<file path="src/rtl/cw_frame_buffer.sv">
// cw_frame_buffer
// Codeword front-end for the constant-weight decoder path. Incoming CW_W-bit
// codewords are queued in a DEPTH-entry FIFO. On start, NUM_WORDS codewords
// are popped one at a time and shifted out serially with valid/ready
// handshaking.
//
// Ports
//   clk        single clock, rising edge
//   rst_b      synchronous active-low reset
//   cw_in      codeword to enqueue
//   wr_en      enqueue request (dropped when full; this sets overflow)
//   full       FIFO holds DEPTH words
//   empty      FIFO holds 0 words
//   count      FIFO occupancy
//   overflow   sticky: a write was dropped; cleared by reset or an accepted start
//   start      begin one message; only sampled in IDLE
//   busy       FSM not in IDLE
//   bit_out    serial data bit
//   bit_valid  bit_out is valid
//   bit_ready  downstream accepts the bit
//   word_last  current bit is the last bit of its codeword
//   msg_done   one-cycle pulse at message end
module cw_frame_buffer #(
    parameter int CW_W      = 20,
    parameter int DEPTH     = 16,
    parameter int NUM_WORDS = 10,
    parameter bit MSB_FIRST = 1'b1
) (
    input  logic                       clk,
    input  logic                       rst_b,
    input  logic [CW_W-1:0]            cw_in,
    input  logic                       wr_en,
    output logic                       full,
    output logic                       empty,
    output logic [$clog2(DEPTH):0]     count,
    output logic                       overflow,
    input  logic                       start,
    output logic                       busy,
    output logic                       bit_out,
    output logic                       bit_valid,
    input  logic                       bit_ready,
    output logic                       word_last,
    output logic                       msg_done
);

    localparam int PTR_W = $clog2(DEPTH);
    localparam int CNT_W = PTR_W + 1;
    localparam int BC_W  = $clog2(CW_W);
    localparam int WC_W  = $clog2(NUM_WORDS + 1);

    localparam logic [CNT_W-1:0] DEPTH_C   = CNT_W'(DEPTH);
    localparam logic [BC_W-1:0]  BIT_LAST  = BC_W'(CW_W - 1);
    localparam logic [WC_W-1:0]  WORD_LAST = WC_W'(NUM_WORDS - 1);

    typedef enum logic [1:0] {IDLE, LOAD, SHIFT, DONE} state_t;

    state_t            state_reg, state_next;
    logic [CW_W-1:0]   mem [DEPTH];
    logic [PTR_W-1:0]  wr_ptr_reg, rd_ptr_reg;
    logic [CNT_W-1:0]  count_reg;
    logic              overflow_reg;
    logic [CW_W-1:0]   shift_reg, shift_next;
    logic [BC_W-1:0]   bit_cnt_reg;
    logic [WC_W-1:0]   word_cnt_reg;

    logic full_int, empty_int;
    logic wr_accept, pop, start_accept, bit_take, last_bit;

    assign full_int     = (count_reg == DEPTH_C);
    assign empty_int    = (count_reg == '0);
    // full is judged on the registered count, so a same-cycle pop never
    // frees a slot for the write in that cycle.
    assign wr_accept    = wr_en && !full_int;
    assign pop          = (state_reg == LOAD) && !empty_int;
    assign start_accept = (state_reg == IDLE) && start;
    assign bit_take     = (state_reg == SHIFT) && bit_ready;
    assign last_bit     = (bit_cnt_reg == BIT_LAST);

    // The bit just sent leaves the register and a zero fills the vacated end.
    generate
        if (MSB_FIRST) begin : g_msb_first
            assign shift_next = {shift_reg[CW_W-2:0], 1'b0};
        end else begin : g_lsb_first
            assign shift_next = {1'b0, shift_reg[CW_W-1:1]};
        end
    endgenerate

    // Next-state logic
    always_comb begin
        state_next = state_reg;
        case (state_reg)
            IDLE:  if (start) state_next = LOAD;
            LOAD:  if (pop) state_next = SHIFT;
            SHIFT: if (bit_take && last_bit)
                       state_next = (word_cnt_reg == WORD_LAST) ? DONE : LOAD;
            DONE:  state_next = IDLE;
            default: state_next = IDLE;
        endcase
    end

    // Outputs are decoded from registered state only; bit_ready never reaches them.
    always_comb begin
        bit_valid = 1'b0;
        bit_out   = 1'b0;
        word_last = 1'b0;
        msg_done  = 1'b0;
        busy      = (state_reg != IDLE);
        case (state_reg)
            SHIFT: begin
                bit_valid = 1'b1;
                bit_out   = MSB_FIRST ? shift_reg[CW_W-1] : shift_reg[0];
                word_last = last_bit;
            end
            DONE:    msg_done = 1'b1;
            default: ;
        endcase
    end

    // Storage array: no reset so it maps onto block RAM. The read is
    // registered into shift_reg below.
    always_ff @(posedge clk) begin
        if (rst_b && wr_accept)
            mem[wr_ptr_reg] <= cw_in;
    end

    always_ff @(posedge clk) begin
        if (!rst_b) begin
            state_reg    <= IDLE;
            wr_ptr_reg   <= '0;
            rd_ptr_reg   <= '0;
            count_reg    <= '0;
            overflow_reg <= 1'b0;
            shift_reg    <= '0;
            bit_cnt_reg  <= '0;
            word_cnt_reg <= '0;
        end else begin
            state_reg <= state_next;

            if (wr_accept)
                wr_ptr_reg <= wr_ptr_reg + 1'b1;

            if (wr_accept && !pop)
                count_reg <= count_reg + 1'b1;
            else if (!wr_accept && pop)
                count_reg <= count_reg - 1'b1;

            // A dropped write wins over a clearing start in the same cycle
            // so that the lost word is never silently forgotten.
            if (wr_en && full_int)
                overflow_reg <= 1'b1;
            else if (start_accept)
                overflow_reg <= 1'b0;

            if (start_accept)
                word_cnt_reg <= '0;

            if (pop) begin
                rd_ptr_reg  <= rd_ptr_reg + 1'b1;
                shift_reg   <= mem[rd_ptr_reg];
                bit_cnt_reg <= '0;
            end else if (bit_take) begin
                shift_reg   <= shift_next;
                bit_cnt_reg <= bit_cnt_reg + 1'b1;
                if (last_bit)
                    word_cnt_reg <= word_cnt_reg + 1'b1;
            end
        end
    end

    assign full     = full_int;
    assign empty    = empty_int;
    assign count    = count_reg;
    assign overflow = overflow_reg;

endmodule
</file>
<file path="config.mk">
export PLATFORM = ihp-sg13g2
export DESIGN_NAME = cw_frame_buffer
export DESIGN_NICKNAME = d
export VERILOG_FILES = /design/src/rtl/cw_frame_buffer.sv
export SDC_FILE = /design/constraint.sdc
export NUM_CORES = 1
export LEC_CHECK = 0
export ABC_CLOCK_PERIOD_IN_PS = 2200
export BUFFER_PORTS_ARGS = -buffer_cell sg13g2_buf_2
export CAP_MARGIN = 30
export CORE_ASPECT_RATIO = 1.75
export CORE_UTILIZATION = 40
export CTS_BUF_LIST = sg13g2_buf_8
export DETAILED_ROUTE_END_ITERATION = 6
export GPL_ROUTABILITY_DRIVEN = 1
export PLACE_DENSITY_LB_ADDON = 0.25
export SLEW_MARGIN = 40
export SYNTH_ARGS = -nofsm -noshare
export SYNTH_HDL_FRONTEND = slang
export SYNTH_SLANG_ARGS = --single-unit
</file>
<file path="constraint.sdc">
create_clock -name clk -period 2.2 [get_ports clk]
set_clock_uncertainty 0.05 [all_clocks]
set_input_delay 0.33 -clock clk [delete_from_list [all_inputs] [get_ports clk]]
set_output_delay 0.33 -clock clk [all_outputs]
set_load 0.02 [all_outputs]
</file>
# Word level (Yosys, flattened, before mapping)
# Memory sizes are Yosys's and may differ from the RTL's. A register that Yosys moved wholly into a read port is not among the register bits.
# Index checks and enable logic that the tools add are counted.
word_totals:
  ramBits: 320
  ff_bits: 45
  elab_cells: 69
  mem_count: 1
  input_bits: 25
mem_list:
  columns: ["name", "words", "word_bits", "read_ports", "rd_ports_with_merged_regs", "wr", "line_no", "rtl"]
  rows:
  - ["mem", 16, 20, 1, 1, 1, "58", "logic [CW_W-1:0] mem [DEPTH];"]
op_classes:
  addsub: 6
  n_mux: 23
  reduce_logical: 21
  bitwise_logic: 1
  n_eq_ne: 9
op_table:
  columns: ["operator", "n"]
  rows:
  - ["2-to-1 mux 20 bit", 2]
  - ["2-to-1 mux 4 bit", 6]
  - ["adder 4 x 1 -> 4 bit, second input constant", 3]
  - ["adder 5 x 1 -> 5 bit, second input constant", 2]
  - ["== test 5 bit, second input constant", 2]
  - ["2-to-1 mux 5 bit", 2]
  - ["logical AND 1 bit", 9]
  - ["2-to-1 mux 1 bit", 8]
  - ["2-to-1 mux 2 bit", 4]
  - ["case mux 2 bit (4 select lines)", 1]
  - ["nonzero test 2 bit", 4]
  - ["logical NOT 5 bit", 1]
  - ["subtractor 5 x 1 -> 5 bit, second input constant", 1]
  - ["== test 2 bit, second input constant", 2]
  - ["== test 4 bit, second input constant", 1]
  - ["logical NOT 1 bit", 4]
  - ["!= test 2 bit, second input constant", 2]
  - ["AND reduction 3 bit", 1]
  - ["== test 2 x 1 -> 1 bit, second input constant", 1]
  - ["logical NOT 2 bit", 1]
  - ["!= test 2 x 1 -> 1 bit, second input constant", 1]
  - ["OR reduction 2 bit", 1]
  - ["NOT 1 bit", 1]

# Logic depth before layout (Yosys ltp)
# Gate-level depths: netlist (run 1).
depth:
  depth_word: 7
  ltp_mapped: 9
  depth_no_buf: 5

# Worst setup path before layout (run 1)
# No wires, ideal clock.
synth_path:
  path_kind: "register -> register"
  start: "reg count_reg[0], in the netlist count[0]"
  end: "mem mem[13][19]"
  path_stages_with_launch: 10
  synth_period_minus_slack_ns: 1.404
  path_buffers: 4
  setup_time_ns: 0.122
  required_time_ns: 2.028
  path_slack_ns: 0.796
  arrival_time_ns: 1.231
  cell_sequence: "dfrbpq_1 > buf_8 > or4_1 > buf_8 > o21ai_1 > buf_2 > nor4_2 > nand3_1 > buf_4 > mux2_1"
synth_between:
  elab_chain_cells: 6
synth_lines:
  columns: ["item", "line_no", "rtl"]
  rows:
  - ["start: declaration", "60", "logic [CNT_W-1:0] count_reg;"]
  - ["start signal: assignment", "143", "count_reg <= count_reg + 1'b1;"]
  - ["start signal: assignment", "145", "count_reg <= count_reg - 1'b1;"]
  - ["== test 5 bit", "69", "assign full_int = (count_reg == DEPTH_C);"]
  - ["logical NOT 1 bit", "73", "assign wr_accept = wr_en && !full_int;"]
  - ["logical AND 1 bit", "73", null]
  - ["logical AND 1 bit", "122", "if (rst_b && wr_accept)"]
  - ["2-to-1 mux 1 bit", "122", null]
  - ["2-to-1 mux 1 bit (implied by the code)", "123", "mem[wr_ptr_reg] <= cw_in;"]
  - ["end: declaration", "58", null]
# No other way between the ends.

# Worst setup path in the final report (run 1)
layout_path:
  start: "reg count_reg[2], in the netlist count[2]"
  end: "mem mem[14][4]"
# The elaborated chain is that of the path after synthesis.

==> results of run 1 <==
## cells by family (layout without fill, tap and decap cells)
| family | after synthesis | count (layout) | share of synthesized area |
|---|---|---|---|
| buf+inv | 143 | 265 | 0.04126 |
| mux | 423 | 423 | 0.2953 |
| compound gates | 92 | 92 | 0.03006 |
| simple gates | 159 | 159 | 0.04753 |
| flops | 369 | 369 | 0.5782 |
| other cells | 1 | 369 | 0.0002321 |
| xor+xnor | 16 | 16 | 0.007428 |
## area by class of cell
class / count / area, µm²
Timing Repair Buffer: 197 / 1716
Inverter: 9 / 48.99
Tie cell: 369 / 2678
Fill cell: 4338 / 41480
Sequential cell: 369 / 18080
Clock buffer: 57 / 1344
Multi-Input combinational cell: 690 / 11890
Clock inverter: 2 / 23.59
## through the flow
step                      hold slack (ns)  setup slack, ns
after global placement             0.2367           0.1946
after global routing               0.1120          0.09257
after floorplan                    0.2241           0.7965
final                              0.1695           0.2304
after detailed placement           0.2406           0.1631
after CTS                          0.1291           0.2400
## how the worst max path moves through the flow
stage	from	to	slack (ns)	depth (start not counted)
after floorplan	count[0]	mem[13][19]	0.80	9
after global placement	wr_en	mem[14][5]	0.19	6
after detailed placement	wr_en	mem[14][4]	0.16	6
after CTS	count[2]	mem[14][2]	0.24	5
after global routing	count[2]	mem[14][1]	0.09	5
final	count[2]	mem[14][4]	0.23	5
## synthesized netlist by cell type, drive strengths merged, types with 7 or more instances
cell type	count	share of area
buf	134	0.040
nor4	10	0.0045
nor2	32	0.0075
a21oi	43	0.013
a221oi	18	0.0084
nand2	18	0.0042
nand2b	7	0.0020
o21ai	30	0.0087
nor3	11	0.0037
xor2	9	0.0042
dfrbpq	369	0.58
nor2b	38	0.011
mux4	78	0.095
nand3	16	0.0046
inv	9	0.0016
mux2	345	0.20
xnor2	7	0.0032
## power breakdown
group / total, W / switching (W) / internal (W)
Combinational: 0.00242 / 0.000977 / 0.00144
Clock: 0.00359 / 0.00167 / 0.00192
Sequential: 0.0103 / 0.000275 / 0.0100
Total: 0.0163 / 0.00292 / 0.0134
## layer usage
metal / up-vias / share of wire
Metal1: 5363 / -
Metal4: 0 / 0.012
Metal2: 4607 / 0.56
Metal5: - / 0
Metal3: 106 / 0.43
## critical path: cells and delay by family, from the launching register on
kind                   cells  cell delay [ns]
AOI/OAI and AO/OA          1             0.26
buffers and inverters      1             0.32
DFF                        1             0.27
muxes                      1             0.20
and+or+nand+nor            2             0.75
==> impl_metrics.toml, run 1 <==
[clock_network]
cts_resized = 0
clkTransAtPathRegs_ns = 0.03
postCtsSetupRepairBufs = 0
cts_sinks = 369
cts_hold_buf = 0
cts-root-buf = "buf_8"
clock_latency_ns = 0.31
cts_tree = "built"
cts_max_level = 3
cts.path.max_buffers = 3
cts_made_buffers = 56

[placement]
dp_hpwl_um = 41690
place_area_um2 = 34410
port_buffers = 37
gp_congestion = 0.4620
post-place-cells = 1634

[power_and_ir_drop]
p_per_area_nw_per_um2 = 455.1
p_total_w = 0.01628
leakage_nw = 2783
peakVddDrop_v = 0.003776

[timing]
finalSetupTns_ns = 0
slew_violations = 0
max_slew_margin = 0.7720
tightest_slew_ns = 0.5716
rsz0062_at_grt = "no"
hold_viol = 0
clock.fmax_mhz = 507.7
period_minus_slack_ns = 1.970
finalSetupViolCount = 0
drv_fanout = 0
post-route-period-util = 0.8953

[layout]
area_growth_pct = 14.44
finalNonFillerCells = 1693
final_cell_mix = "369 x dfrbpq_1, 369 x tiehi, 345 x mux2_1, 113 x buf_1, 78 x mux4_1"
antenna_cells = 0
final_area_um2 = 35780
layout-drive-gt1-share = 0.08801
final_nets = 1717
largest_reg_flops = 320
fin_util = 0.4631

[worst_setup_path]
required_ns = 2.34
reg2reg_slack_ns = 0.23
critPathKind = "flop to flop"
worst_path_max_delay_cell = "nor3_1"
ff2ff_path_depth = 5
endpoint_kind = "flop"
worstPathCellList = "or4_1 -> o21ai_1 -> nor3_1 -> buf_2 -> mux2_1"
r2r-end = "mem[14][4]"
cp.arrival_ns = 2.11
worstSetupStartpointType = "flop"
max_stage_delay_ns = 0.53
path_max_fanout = 8
r2r-start = "count[2]"

[outcome]
status = "completed"

[floorplanning]
dieArea_um2 = 99730
die_x_um = 246.3
rows = 97
tap_cells = 0
core_area_um2 = 77260
pin_count = 38
start_util = 0.4046
dieHeight_um = 404.8

[grt]
antenna_found_initial = 0
use_metal3 = 0.1127
grt-busiest-layer = "Metal2"
grt_pass1_wl_um = 84910
overflow = 0
grt_pass1_vias = 11200
metal2_usage = 0.1929
metal4_usage = 0.001214
grt_use_total = 0.07462
grt_max_degree = 9

[drt]
vias = 10080
drt-initial-drc-count = 355
drc_errors = 0
wl_per_cell_um = 32.90
wl_um = 55710
drt_first_pass_iters = 4
vias_per_cell = 5.952
wl_metal4_um = 680
wl_metal3_um = 23860
ant_nets = 0
drt-metal2-wl_um = 31160

[worst_hold_path]
hold_path.class = "input pin to flop"
hp-start = "cw_in[9]"
hold-path-endpoint = "mem[8][9]"
hold_depth = 2

[yosys]
ys_seq_area_frac = 0.5782
ys_ff_latch = 369
avgSynthCellArea_um2 = 25.99
synth_top_flop_cell = "dfrbpq_1"
synth_area_um2 = 31260
synth_cell_types = 33
synthCells = 1203
yosysWarnings = 1

[run]
max_cap_violations = 0
(Power assumes the default switching activity.)
==> run 2: changes to the inputs <==
Settings changed: ABC_CLOCK_PERIOD_IN_PS 2200 to default, CAP_MARGIN 30 to default, CORE_UTILIZATION 40 to 55.
==> run 2 against run 1 <==
Against the previous run:
- design area decreased by 0.22%
- via count increased by 0.42%
- final cell count decreased by 0.41%
- sequential cell count unchanged
- sequential share of layout area increased by 0.11 points
- combinational power about the same
- wire length decreased by 5.6%
- worst setup slack got worse by 0.033 ns
- clock-buffer cell count unchanged
- hold slack about the same
- register-to-register slack got worse by 0.03 ns
- clock power decreased by 1%
- critical path type unchanged
==> impl_metrics.toml, run 2 (synthesis results as in run 1) <==
[worst_hold_path]
hold-path-endpoint = "mem[4][15]"
hp-start = "cw_in[15]"
hold_path.class = "input pin to flop"
hold_depth = 2

[run]
max_cap_violations = 0

[timing]
hold_viol = 0
hold_slack_ns = 0.1695
clock.fmax_mhz = 499.3
tightest_slew_ns = 0.4573
finalSetupTns_ns = 0
finalSetupViolCount = 0
rsz0062_at_grt = "no"
drv_fanout = 0
max_slew_margin = 0.8176
post-route-period-util = 0.9104
period_minus_slack_ns = 2.003
slew_violations = 0

[worst_setup_path]
worstSetupStartpointType = "flop"
required_ns = 2.34
ff2ff_path_depth = 6
r2r-start = "count[2]"
critPathKind = "flop to flop"
reg2reg_slack_ns = 0.20
path_max_fanout = 8
cp.arrival_ns = 2.14
endpoint_kind = "flop"
r2r-end = "mem[9][2]"

[drt]
drc_errors = 0
wl_per_cell_um = 31.18
wl_metal3_um = 22120
drt-initial-drc-count = 487
vias = 10120
vias_per_cell = 6.001
drt_first_pass_iters = 5
drt-metal2-wl_um = 29140
ant_nets = 0
wl_metal4_um = 1299
wl_um = 52570

[clock_network]
cts-root-buf = "buf_8"
cts_max_level = 3
clkTransAtPathRegs_ns = 0.03
cts_hold_buf = 0
cts_tree = "built"
cts.path.max_buffers = 3
cts_made_buffers = 56
cts_sinks = 369
clock_latency_ns = 0.31

[grt]
grt_use_total = 0.09393
grt_max_degree = 9
overflow = 0
antenna_found_initial = 0
grt_pass1_vias = 11090
grt_pass1_wl_um = 80960

[floorplanning]
rows = 83
dieArea_um2 = 75410
start_util = 0.5551
tap_cells = 0
dieHeight_um = 350.4
pin_count = 38
die_x_um = 215.2
core_area_um2 = 56320

[layout]
finalNonFillerCells = 1686
area_growth_pct = 14.18
final_nets = 1710
largest_reg_flops = 320
layout-drive-gt1-share = 0.08244
antenna_cells = 0
final_cell_mix = "369 x dfrbpq_1, 369 x tiehi, 345 x mux2_1, 117 x buf_1, 78 x mux4_1"

[placement]
gp_congestion = 0.4694
post-place-cells = 1627
dp_hpwl_um = 39160
port_buffers = 37

[power_and_ir_drop]
peakVddDrop_v = 0.004676
p_per_area_nw_per_um2 = 454.1
leakage_nw = 1500

[outcome]
status = "completed"
run 2: cell types whose count changed in the layout (fill, tap and decap cells not counted):
cell and change:
buf_4 -1, buf_8 -1, nor4_2 +1, buf_1 +4, nor4_1 -1, buf_2 -9
run 2: report_power, final:
group / total [W] / switching (W) / internal [W]
clock: 0.00355 / 0.00163 / 0.00192
sequential: 0.0103 / 0.000271 / 0.0100
combinational: 0.00239 / 0.000951 / 0.00144
run 2: worst max path at each step:
stage / startpoint / end / slack [ns] / cells past startpoint
floorplan: count[0] / mem[13][19] / 0.80 / 9
global placement: count[2] / mem[6][14] / 0.10 / 5
detailed placement: count[2] / mem[6][13] / -0.03 / 5
CTS: count[2] / mem[9][5] / 0.19 / 6
global route: count[2] / mem[9][2] / 0.04 / 6
finish: count[2] / mem[9][2] / 0.20 / 6
run 2: repair_timing:
| action | in CTS | in global routing |
|---|---|---|
| gates resized for setup | 1 | 0 |
| setup endpoints to repair | 8 | 0 |
| hold endpoints to repair | 0 | 0 |
| setup buffers | 0 | 0 |
run 2: area by class of cell:
type | instances | area (µm²)
multi-input combinational | 690 | 11900
timing repair buffer | 190 | 1626
clock buffer | 57 | 1344
sequential | 369 | 18080
fill | 2615 | 20620
tie | 369 | 2678
clock inverter | 2 | 23.59
inverter | 9 | 48.99
run 2: worst max-delay path: stages (launching register included):
cell and delay [ns]:
dfrbpq_1 0.27, or4_1 0.23, o21ai_1 0.27, nor4_2 0.23, nand3_1 0.45, buf_4 0.23
mux2_1 0.14
run 2: metal layers:
layer / track usage / vias up / share of wire
Metal5: 0 / - / 0.00019
Metal4: 0.004331 / 2 / 0.025
Metal3: 0.1431 / 160 / 0.42
Metal2: 0.2367 / 4604 / 0.55
Metal1: - / 5352 / -
run 2: metrics by stage:
step	setup WS, ns	total power (W)	utilization	cell area [µm²]
3_5_place_dp	-0.03451	0.01274	0.6093	34320
5_1_grt	0.03879	0.01671	0.6338	35700
6_report	0.1970	0.01621	0.6338	35700
3_3_place_gp	0.1039	0.01270	0.6093	34320
4_1_cts	0.1895	0.01626	0.6338	35700
2_1_floorplan	0.7965	0.01227	-	33930
